==> src/rtl/byte_permutation_stream.sv <==
// Byte-serial ShiftRows / InvShiftRows engine with a ping-pong pair of N-element banks.
// Optional build macro BYTE_PERM_BYPASS_EN adds a per-block bypass (unpermuted) input.
module byte_permutation_stream #(
  parameter int DW = 8,
  parameter int NB = 4
) (
  input  logic          clk,
  input  logic          rst,
  input  logic          flush,
  input  logic          mode,
`ifdef BYTE_PERM_BYPASS_EN
  input  logic          bypass,
`endif
  input  logic          in_valid,
  output logic          in_ready,
  input  logic [DW-1:0] in_data,
  output logic          out_valid,
  input  logic          out_ready,
  output logic [DW-1:0] out_data,
  output logic          out_last
);

  localparam int N  = 4 * NB;
  localparam int AW = $clog2(N);
  localparam int CW = AW - 2;
  localparam int SW = CW + 2;
  localparam logic [AW-1:0] LAST = AW'(N - 1);
  localparam logic [SW-1:0] NB_W = SW'(NB);

  // Bit 1 set means the bank holds a complete block (FULL or DRAINING)
  localparam logic [1:0] ST_EMPTY    = 2'd0;
  localparam logic [1:0] ST_FILLING  = 2'd1;
  localparam logic [1:0] ST_FULL     = 2'd2;
  localparam logic [1:0] ST_DRAINING = 2'd3;

  if (NB != 4 && NB != 6 && NB != 8) begin : g_bad_nb
    $error("byte_permutation_stream: NB must be 4, 6 or 8 (got %0d)", NB);
  end

  logic          byp_in;
  logic [1:0]    bank_state [2];
  logic [DW-1:0] bank_dout  [2];
  logic          wr_bank_reg, rd_bank_reg;
  logic [AW-1:0] wr_cnt_reg, rd_cnt_reg;
  logic [DW-1:0] hold_reg;
  logic          wr_fire, rd_fire;
  logic [1:0]    row;
  logic [CW-1:0] col;
  logic [2:0]    shift;
  logic [SW-1:0] fwd_sum, inv_sum;
  logic [CW-1:0] fwd_col, inv_col;

`ifdef BYTE_PERM_BYPASS_EN
  assign byp_in = bypass;
`else
  assign byp_in = 1'b0;
`endif

  assign in_ready  = ~bank_state[wr_bank_reg][1];
  assign out_valid = bank_state[rd_bank_reg][1];
  assign wr_fire   = in_valid && in_ready;
  assign rd_fire   = out_valid && out_ready;

  assign row = rd_cnt_reg[1:0];
  assign col = rd_cnt_reg[AW-1:2];

  always_comb begin
    case (row)
      2'd0:    shift = 3'd0;
      2'd1:    shift = 3'd1;
      2'd2:    shift = (NB == 8) ? 3'd3 : 3'd2;
      default: shift = (NB == 8) ? 3'd4 : 3'd3;
    endcase
  end

  // Both sums stay below 2*NB, so one conditional subtract is an exact modulo
  assign fwd_sum = SW'(col) + SW'(shift);
  assign inv_sum = SW'(col) + NB_W - SW'(shift);
  assign fwd_col = CW'((fwd_sum >= NB_W) ? (fwd_sum - NB_W) : fwd_sum);
  assign inv_col = CW'((inv_sum >= NB_W) ? (inv_sum - NB_W) : inv_sum);

  for (genvar gi = 0; gi < 2; gi++) begin : g_bank
    logic [1:0]    state_reg;
    logic          mode_reg;
    logic          byp_reg;
    logic [DW-1:0] mem_reg [N];
    logic          wr_hit, rd_hit;
    logic [AW-1:0] rd_idx;

    assign wr_hit = wr_fire && (wr_bank_reg == 1'(gi));
    assign rd_hit = rd_fire && (rd_bank_reg == 1'(gi));
    assign rd_idx = byp_reg ? rd_cnt_reg : {(mode_reg ? inv_col : fwd_col), row};
    assign bank_state[gi] = state_reg;
    assign bank_dout[gi]  = mem_reg[rd_idx];

    // A bank is never written and read in the same cycle: the states are disjoint
    always_ff @(posedge clk or posedge rst) begin
      if (rst) begin
        state_reg <= ST_EMPTY;
        mode_reg  <= 1'b0;
        byp_reg   <= 1'b0;
        for (int i = 0; i < N; i++) mem_reg[i] <= '0;
      end else if (flush) begin
        state_reg <= ST_EMPTY;
        mode_reg  <= 1'b0;
        byp_reg   <= 1'b0;
        for (int i = 0; i < N; i++) mem_reg[i] <= '0;
      end else if (wr_hit) begin
        mem_reg[wr_cnt_reg] <= in_data;
        if (wr_cnt_reg == '0) begin
          mode_reg <= mode;
          byp_reg  <= byp_in;
        end
        state_reg <= (wr_cnt_reg == LAST) ? ST_FULL : ST_FILLING;
      end else if (rd_hit) begin
        state_reg <= (rd_cnt_reg == LAST) ? ST_EMPTY : ST_DRAINING;
      end
    end
  end

  always_ff @(posedge clk or posedge rst) begin
    if (rst) begin
      wr_bank_reg <= 1'b0;
      rd_bank_reg <= 1'b0;
      wr_cnt_reg  <= '0;
      rd_cnt_reg  <= '0;
      hold_reg    <= '0;
    end else if (flush) begin
      wr_bank_reg <= 1'b0;
      rd_bank_reg <= 1'b0;
      wr_cnt_reg  <= '0;
      rd_cnt_reg  <= '0;
      hold_reg    <= '0;
    end else begin
      if (wr_fire) begin
        if (wr_cnt_reg == LAST) begin
          wr_cnt_reg  <= '0;
          wr_bank_reg <= ~wr_bank_reg;
        end else begin
          wr_cnt_reg <= wr_cnt_reg + 1'b1;
        end
      end
      if (rd_fire) begin
        hold_reg <= out_data;
        if (rd_cnt_reg == LAST) begin
          rd_cnt_reg  <= '0;
          rd_bank_reg <= ~rd_bank_reg;
        end else begin
          rd_cnt_reg <= rd_cnt_reg + 1'b1;
        end
      end
    end
  end

  // When idle the output holds the last element actually transferred
  assign out_data = out_valid ? bank_dout[rd_bank_reg] : hold_reg;
  assign out_last = out_valid && (rd_cnt_reg == LAST);

endmodule

==> config.mk <==
export PLATFORM = ihp-sg13g2
export DESIGN_NAME = byte_permutation_stream
export DESIGN_NICKNAME = d
export VERILOG_FILES = /design/src/rtl/byte_permutation_stream.sv
export SDC_FILE = /design/constraint.sdc
export NUM_CORES = 1
export LEC_CHECK = 0
export BUFFER_PORTS_ARGS = -buffer_cell sg13g2_buf_2
export CAP_MARGIN = 10
export CORE_AREA = 18 18 247 250
export CTS_BUF_LIST = sg13g2_buf_8
export CTS_CLUSTER_SIZE = 5
export DETAILED_ROUTE_END_ITERATION = 12
export DIE_AREA = 0 0 265 268
export PLACE_DENSITY = 0.66
export SLEW_MARGIN = 20
export SYNTH_ARGS = -nofsm -noshare
export SYNTH_HDL_FRONTEND = slang
export SYNTH_SLANG_ARGS = --single-unit
==> constraint.sdc <==
create_clock -name clk -period 14 [get_ports clk]
set_input_delay 2.8 -clock clk [delete_from_list [all_inputs] [get_ports clk]]
set_output_delay 2.8 -clock clk [all_outputs]
set_load 0.01 [all_outputs]
==> results of run 1 <==
[cells in the mapped netlist, drive strengths merged]
master / number
inv: 24
nand3: 13
and4: 1
o21ai: 110
nor3: 3
nor2b: 5
a21o: 2
nand2: 416
mux2: 13
a21oi: 251
nor4: 7
nand4: 10
nand3b: 1
nor2: 70
and3: 4
a221oi: 1
dfrbpq: 278
and2: 8
nand2b: 3
or2: 22
a22oi: 38
mux4: 66
xor2: 9
buf: 151
xnor2: 1
[worst min-delay path: stages (launching register included)]
cell	delay, ps
sg13g2_dfrbpq_1	170
sg13g2_nand2_1	40
sg13g2_a21oi_1	50
[cells in the final DEF, fill, tap and decap left out, drive strengths merged]
cell | Yosys | layout
a221oi | 1 | 1
mux4 | 66 | 66
nor3 | 3 | 3
mux2 | 13 | 13
nand3b | 1 | 1
inv | 24 | 25
nand3 | 13 | 13
dfrbpq | 278 | 278
xnor2 | 1 | 1
nor4 | 7 | 7
a21o | 2 | 2
and3 | 4 | 4
nor2 | 70 | 70
nand2 | 416 | 416
a21oi | 251 | 251
buf | 151 | 281
nand4 | 10 | 10
or2 | 22 | 22
xor2 | 9 | 9
o21ai | 110 | 110
nand2b | 3 | 3
and2 | 8 | 8
nor2b | 5 | 5
a22oi | 38 | 38
and4 | 1 | 1
[through the flow]
step / std cells / instance area [um^2] / hold slack, ps / utilization, % / setup slack [ps]
floorplan: 1507 / 25860 / 277.3 / - / 6300
global placement: 1572 / 26320 / 285.3 / 49.95 / 9057
detailed placement: 1572 / 26320 / 289.8 / 49.95 / 9030
CTS: 1638 / 27860 / 297.3 / 52.88 / 8682
global route: 1638 / 27860 / 313.9 / 52.88 / 8543
finish: 1638 / 27860 / 298.3 / 52.88 / 8668
[cell type report]
class | count | area share [%]
sequential | 278 | 48.89
clock inverter | 1 | 0.02605
clock buffer | 65 | 5.504
timing repair buffer | 216 | 5.784
multi-input combinational | 1054 | 39.33
inverter | 24 | 0.4690
[power breakdown]
| part | switching, mW | internal (mW) |
|---|---|---|
| registers | 0.00187 | 1.08 |
| clock network | 0.223 | 0.340 |
| logic | 0.0367 | 0.0111 |
[worst min-delay path by stage]
| stage | startpoint | slack (ps) | to |
|---|---|---|---|
| after floorplan | g_bank[0].mem_reg[122] | 280 | g_bank[0].mem_reg[122] |
| after global routing | g_bank[0].mem_reg[51] | 310 | g_bank[0].mem_reg[51] |
| after detailed placement | g_bank[0].mem_reg[68] | 290 | g_bank[0].mem_reg[68] |
| final | g_bank[0].mem_reg[22] | 300 | g_bank[0].mem_reg[22] |
| after global placement | g_bank[0].mem_reg[70] | 290 | g_bank[0].mem_reg[70] |
| after CTS | g_bank[0].mem_reg[71] | 300 | g_bank[0].mem_reg[71] |
[per-layer routing]
metal   global-route usage [%]  vias up
Metal4                  0.3406       12
Metal1                       -     5725
Metal2                   22.63     5591
Metal3                   16.76      284
Metal5                 0.05873        -
[cells by family after synthesis]
family | after synthesis | synth area share (%)
AND/OR/NAND/NOR | 563 | 16.75
AO/OA/AOI/OAI | 402 | 14.41
flip-flops | 278 | 52.66
XOR/XNOR | 10 | 0.5613
multiplexers | 79 | 10.64
buffers and inverters | 175 | 4.981
==> flow_summary.ini, run 1 <==
[drt]
via_per_inst = 7.089
detail_route.drc_violations = 0
route.metal4.wl_um = 1941
drt.antenna.violating_nets = 0
first_iter_violations = 553
route.layer.metal2.wl_um = 26040
wirelength_um = 53610
metal3_routed_wl_um = 25470
highest_layer = Metal5
post_drt_wl_per_cell_um = 32.73
dr.pass1.iters = 4
via_count = 11612

[setup_path]
critPathKind = reg -> out
critical-path-max-stage-delay_ps = 390
critical_path_arrival_ps = 2530
timing.critical_path.depth = 9
r2r-start = rd_cnt_reg[2]
critPathCaptureType = primary output
critical_path_buf_inv_count = 5
worst_reg2reg_setup_slack_ps = 11800
cell_family_with_most_cp_delay = buffers and inverters
rr_endpoint = hold_reg[2]
crit_slowest_cell = sg13g2_buf_1
r2r_cells = 8
critical_path.cell_chain = buf_1, buf_1, buf_1, buf_1, mux4_1, mux2_1, a22oi_1, o21ai_1, buf_2
cp-endpoint = out_data[2]
worst_path_most_repeated_cell = sg13g2_buf_1
critPathRequiredTime_ps = 11200
path_max_fanout = 8
worstSetupStartpointType = register
critPathLaunch = rd_cnt_reg[2]

[timing]
worstMarginPinSlew_ps = 528.6
finClkSkew_ps = 14.43
setup_violations = 0
pins_over_their_fanout_limit = 0
maxClockFrequency_ghz = 0.1876
final_report_max_slew_violation_count = 0
hold_violations = 0
fin_crit_sh_pct = 38.08
final_period_minus_worst_setup_slack_ps = 5332
setup_repair_after_global_routing_missed_its_margin = no
final.setup.tns_ps = 0
slew_headroom_pct = 78.92

[synthesis]
synthDominantCellAreaShare_pct = 52.66
synth.avg_cell_area_um2 = 17.16
synth-seq-cells = 278
syn_area_um2 = 25860
ys_seq_area_share_pct = 52.66
syn_nets = 1521
yosysUniqueCellTypes = 31
yosys_warnings = 1
synth_top_cells_by_area = sg13g2_dfrbpq_1 (53%), sg13g2_nand2_1 (12%), sg13g2_mux4_1 (9.7%), sg13g2_a21oi_1 (8.8%), sg13g2_buf_1 (4.0%)
synthesis.instances = 1507
post-synth-top-area-cell = sg13g2_dfrbpq_1

[global_route]
vias_in_the_first_global_route = 11852
grt_max_degree = 9
grt.total_usage_pct = 9.821
grt_first_pass_wirelength_um = 83070
initial_antenna_violation_count = 0
gr-total-overflow = 0

[cts]
cts_repair_resize_count = 0
h-tree-depth = 3
post_cts_hold_buffer_count = 0
cts-buffers-inserted = 65
clk_latency_ps = 300
numClockSinks = 278
cts.clk_slew.worst_paths_ps = 30
tritoncts = built
cts_setup_buffers = 0
cts-root-buf = sg13g2_buf_8
cts_buffer_depth = 3

[placement]
io_buffers = 24
gp_routability_congestion = 0.4770
dpl.hpwl_um = 40480

[floorplan]
fp.coreArea_um2 = 52680
die-width_um = 265
rows = 61
io_pins = 25
overall_die_area_um2 = 71020
chipHeight_um = 268
well_tap_count = 0
start_util_pct = 49.09

[final_layout]
share_of_final_layout_standard_cells_stronger_than_drive_strength_1_pct = 5.861
antenna_cells_inserted = 0
max_ffs_per_register = 256
final_net_count = 1653
ff_latch_area_um2 = 13620
multi_input_comb_area_um2 = 10960
synth_to_layout_area_growth_pct = 7.710
fill_cells = 2869

[worst_hold_path]
hold_class = reg -> reg
hold_depth = 2

[power_and_ir_drop]
p_leak_nw = 1683
design_power_total_mw = 1.694
vdd_drop_max_v = 0.001648
power_per_cell_area_nw_per_um2 = 60.82

[run]
maxCapViolations = 0

[status]
outcome = complete, no violations
Note: power is estimated with default switching activity, not from simulation.
==> run 2, diff against run 1 <==
clock period = 5.1 ns   (was 14 ns; I/O delays follow)
==> run 2 against run 1 <==
  * Setup slack got worse by 7000 ps
  * Hold slack got worse by 1.2 ps
  * Global-route usage up 0.29 points
  * First-iteration DRC count grew 12%
  * Critical endpoint is now out_data[3]
  * Largest power group unchanged
==> flow_summary.ini, run 2 (synthesis gave the netlist of run 1 again) <==
[status]
outcome = complete, no violations

[setup_path]
worst_path_most_repeated_cell = sg13g2_buf_1
critPathKind = reg -> out
critical-path-max-stage-delay_ps = 300
critical_path_arrival_ps = 2400
path_max_fanout = 8
rr_endpoint = hold_reg[6]
worst_reg2reg_setup_slack_ps = 3030
worstSetupStartpointType = register
critPathRequiredTime_ps = 4080
crit_slowest_cell = sg13g2_buf_1
critical_path.cell_chain = buf_1, buf_1, buf_1, mux4_1, a22oi_1, nand3_1, a22oi_1, o21ai_1, buf_2
critPathCaptureType = primary output
r2r_cells = 8
r2r-start = rd_cnt_reg[1]

[final_layout]
layout_common_cells = sg13g2_nand2_1 (415), sg13g2_dfrbpq_1 (278), sg13g2_a21oi_1 (251), sg13g2_buf_1 (191), sg13g2_o21ai_1 (110)
final_net_count = 1652
ff_latch_area_um2 = 13620
synth_to_layout_area_growth_pct = 7.689
postLayoutCoreUtil_pct = 52.87
most_common_cell_after_layout_fill_and_taps_aside = sg13g2_nand2_1
share_of_final_layout_standard_cells_stronger_than_drive_strength_1_pct = 5.925
multi_input_comb_area_um2 = 10960
antenna_cells_inserted = 0
fill_cells = 2897
max_ffs_per_register = 256

[power_and_ir_drop]
power_per_cell_area_nw_per_um2 = 167.0
vdd_drop_max_v = 0.003680
p_leak_nw = 1673

[cts]
cts_repair_resize_count = 0
cts_buffer_depth = 3
tritoncts = built
cts-root-buf = sg13g2_buf_8
post_cts_hold_buffer_count = 0
clk_latency_ps = 300
cts-buffers-inserted = 65
numClockSinks = 278
cts.clk_slew.worst_paths_ps = 30
h-tree-depth = 3
cts_setup_buffers = 0

[drt]
via_per_inst = 7.168
post_drt_wl_per_cell_um = 33.60
dr.pass1.iters = 5
wirelength_um = 55010
via_count = 11734
drt.antenna.violating_nets = 0
detail_route.drc_violations = 0
first_iter_violations = 620

[timing]
timing.final.ws_setup_ps = 1678
setup_repair_after_global_routing_missed_its_margin = no
final.setup.tns_ps = 0
pins_over_their_fanout_limit = 0
hold_violations = 0
fin_crit_sh_pct = 67.10
worstMarginPinSlew_ps = 533.5
setup_violations = 0
final_report_max_slew_violation_count = 0
maxClockFrequency_ghz = 0.2922
finClkSkew_ps = 11.05
final_period_minus_worst_setup_slack_ps = 3422
slew_headroom_pct = 78.73

[worst_hold_path]
hold_class = reg -> reg
hold_start = g_bank[0].mem_reg[75]
hold_end = g_bank[0].mem_reg[75]
hold_depth = 2

[floorplan]
start_util_pct = 49.09
io_pins = 25
well_tap_count = 0
die-width_um = 265
fp.coreArea_um2 = 52680
overall_die_area_um2 = 71020
chipHeight_um = 268
rows = 61

[global_route]
grt.total_usage_pct = 10.11
gr-total-overflow = 0
initial_antenna_violation_count = 0
vias_in_the_first_global_route = 11865
grt_first_pass_wirelength_um = 84670
grt_max_degree = 9

[placement]
dpl.hpwl_um = 40920
io_buffers = 24
preCtsSetupSlack_ps = 1973
gp_routability_congestion = 0.4902

[run]
maxCapViolations = 0
==> run 2: changes by cell type in the layout (fill, tap and decap cells not counted) <==
cell	delta
sg13g2_buf_1	-1
sg13g2_inv_2	+1
sg13g2_inv_1	-1
==> run 2: critical path: cells and delay by family, from the launching register on <==
family | cells | cell delay, ps
AO/OA/AOI/OAI | 3 | 370
buffers and inverters | 4 | 910
flip-flops | 1 | 290
multiplexers | 1 | 300
AND/OR/NAND/NOR | 1 | 230
==> run 2: power breakdown <==
| part | switching, mW | internal, mW | total [mW] |
|---|---|---|---|
| combinational | 0.105 | 0.0307 | 0.136 |
| sequential | 0.00538 | 2.96 | 2.97 |
| clock | 0.610 | 0.934 | 1.54 |
==> run 2: area by class of cell <==
| class | count | area share (%) |
|---|---|---|
| Sequential cell | 278 | 48.90 |
| Clock inverter | 1 | 0.02606 |
| Inverter | 24 | 0.4756 |
| Multi-Input combinational cell | 1054 | 39.34 |
| Timing Repair Buffer | 215 | 5.759 |
| Clock buffer | 65 | 5.505 |
==> run 2: worst max path at each step <==
stage / start / cells past startpoint / to / slack [ps]
after floorplan: rst / 1 / g_bank[0].mem_reg[0] / 1500
after global placement: rd_cnt_reg[1] / 9 / out_data[3] / 2030
after detailed placement: rd_cnt_reg[1] / 9 / out_data[3] / 1970
after CTS: rd_cnt_reg[1] / 9 / out_data[3] / 1640
after global routing: rd_cnt_reg[1] / 9 / out_data[3] / 1480
final: rd_cnt_reg[1] / 9 / out_data[3] / 1680
==> run 2: metrics by stage <==
stage               cells  hold WS, ps  total power [mW]  instance area [um^2]
CTS                  1637        297.0             4.645                 27850
global placement     1571        285.6             3.128                 26310
detailed placement   1571        289.6             3.129                 26310
global route         1637        309.8             4.750                 27850
floorplan            1507        277.3             3.087                 25860
finish               1637        297.1             4.650                 27850
==> run 2: routing by layer <==
metal | routed length, um | GRT usage (%) | share of wire, % | vias to the layer above
Metal5 | 0 | 0 | 0 | -
Metal4 | 2234 | 0.1314 | 4.1 | 0
Metal3 | 25920 | 17.06 | 47 | 309
Metal2 | 26850 | 23.82 | 49 | 5693
Metal1 | - | - | - | 5732
==> run 3, diff against run 2 <==
PLACE_DENSITY = 0.68   (was 0.66)
clock period = 3 ns   (was 5.1 ns; I/O delays follow)
==> run 3 against run 2 <==
  * Critical path type unchanged
  * Die area unchanged
  * Sequential power up 70%
  * First-iteration DRC count up 15%
  * Clock-buffer cell count unchanged
  * Flip-flop and latch count unchanged
  * Core utilization up 0.15 points
  * Largest power group unchanged
==> flow_summary.ini, run 3 (synthesis gave the netlist of run 1 again) <==
[final_layout]
share_of_final_layout_standard_cells_stronger_than_drive_strength_1_pct = 6.509
synth_to_layout_area_growth_pct = 7.991
final_area_um2 = 27930
antenna_cells_inserted = 0
instances_no_fill = 1644
final_net_count = 1659
layout_common_cells = sg13g2_nand2_1 (415), sg13g2_dfrbpq_1 (278), sg13g2_a21oi_1 (251), sg13g2_buf_1 (188), sg13g2_o21ai_1 (110)
max_ffs_per_register = 256
fill_cells = 2845
most_common_cell_after_layout_fill_and_taps_aside = sg13g2_nand2_1

[timing]
final_period_minus_worst_setup_slack_ps = 2782
timing.final.ws_setup_ps = 218.1
fin_crit_sh_pct = 92.73
hold_violations = 0
slew_headroom_pct = 79.83
finClkSkew_ps = 8.615
setup_repair_after_global_routing_missed_its_margin = no
maxClockFrequency_ghz = 0.3595
whs_ps = 298.7
final.setup.tns_ps = 0
final_report_max_slew_violation_count = 0
worstMarginPinSlew_ps = 505.7
setup_violations = 0
pins_over_their_fanout_limit = 0

[global_route]
grt_max_degree = 9
vias_in_the_first_global_route = 11833
initial_antenna_violation_count = 0
grt.total_usage_pct = 9.939
gr-total-overflow = 0
grt_first_pass_wirelength_um = 83840

[setup_path]
worst_reg2reg_setup_slack_ps = 1110
r2r_cells = 7
worstSetupStartpointType = register
critical_path_buf_inv_count = 2
critical_path.cell_chain = xor2_1, nand3_1, nand2_2, buf_1, mux2_1, a22oi_1, o21ai_1, buf_2
cell_family_with_most_cp_delay = simple AND/OR/NAND/NOR gates
critPathRequiredTime_ps = 2400
critPathKind = reg -> out
crit_slowest_cell = sg13g2_xor2_1
rr_endpoint = hold_reg[6]
path_max_fanout = 8
critical-path-max-stage-delay_ps = 350
r2r-start = rd_cnt_reg[1]
critPathCaptureType = primary output
critical_path_arrival_ps = 2180

[worst_hold_path]
hold_class = reg -> reg
hold_end = g_bank[0].mem_reg[45]
hold_start = g_bank[0].mem_reg[45]
hold_depth = 2

[cts]
h-tree-depth = 3
cts-root-buf = sg13g2_buf_8
cts.clk_slew.worst_paths_ps = 30
clk_latency_ps = 300
cts_setup_buffers = 0
tritoncts = built
post_cts_hold_buffer_count = 0
cts_buffer_depth = 3
cts_repair_resize_count = 0
cts-buffers-inserted = 65
numClockSinks = 278

[drt]
first_iter_violations = 711
dr.pass1.iters = 5
detail_route.drc_violations = 0
post_drt_wl_per_cell_um = 33.03
wirelength_um = 54310
via_count = 11706
metal3_routed_wl_um = 24830
route.metal4.wl_um = 2188
via_per_inst = 7.120
drt.antenna.violating_nets = 0
route.layer.metal2.wl_um = 27290

[floorplan]
die-width_um = 265
fp.coreArea_um2 = 52680
overall_die_area_um2 = 71020
chipHeight_um = 268
well_tap_count = 0
io_pins = 25
rows = 61
start_util_pct = 49.09

[placement]
gp_routability_congestion = 0.4830
dpl.hpwl_um = 41010
preCtsSetupSlack_ps = 603.1
placed_cells = 1578
io_buffers = 24
place_area_um2 = 26390

[status]
outcome = complete, no violations

[power_and_ir_drop]
vdd_drop_max_v = 0.008858
p_leak_nw = 1683
power_per_cell_area_nw_per_um2 = 282.8

[run]
maxCapViolations = 0
run 3: metrics by stage:
stage                     utilization (%)  total power [mW]
after floorplan                         -             5.230
after global placement              50.09             5.315
after detailed placement            50.09             5.318
after CTS                           53.01             7.883
after global routing                53.01             8.064
final                               53.01             7.898
run 3: worst max path at each step:
stage	start	endpoint	slack, ps	cells past startpoint
detailed placement	rd_cnt_reg[1]	out_data[3]	600	8
finish	rd_cnt_reg[1]	out_data[3]	220	8
global route	rd_cnt_reg[1]	out_data[3]	50	8
global placement	rd_cnt_reg[1]	out_data[1]	630	9
floorplan	rst	g_bank[0].mem_reg[0]	980	1
CTS	rd_cnt_reg[1]	out_data[3]	260	8
run 3: layer usage:
metal | part of all wire (%) | GRT usage [%] | vias to the layer above
Metal1 | - | - | 5742
Metal2 | 50 | 23.46 | 5640
Metal3 | 46 | 16.46 | 322
Metal4 | 4.0 | 0.4840 | 2
Metal5 | 0.013 | 0 | -
run 3: cell type report:
type | count | area (um^2) | area share (%)
Sequential cell | 278 | 13620 | 48.76
Multi-Input combinational cell | 1054 | 10960 | 39.23
Timing Repair Buffer | 222 | 1678 | 6.009
Clock buffer | 65 | 1533 | 5.490
Inverter | 24 | 136.1 | 0.4872
Clock inverter | 1 | 7.258 | 0.02599
run 3: worst reg2reg max path: cells and delay by family (launching register included):
family / cells / stage delay, ps
XOR/XNOR: 1 / 350
buffers and inverters: 1 / 250
flip-flops: 1 / 250
multiplexers: 1 / 230
AND/OR/NAND/NOR: 4 / 680
run 3: power breakdown:
part | switching (mW) | total (mW) | internal (mW)
Sequential | 0.00826 | 5.05 | 5.04
Clock | 1.03 | 2.62 | 1.59
Combinational | 0.176 | 0.229 | 0.0538
Total | 1.22 | 7.90 | 6.68
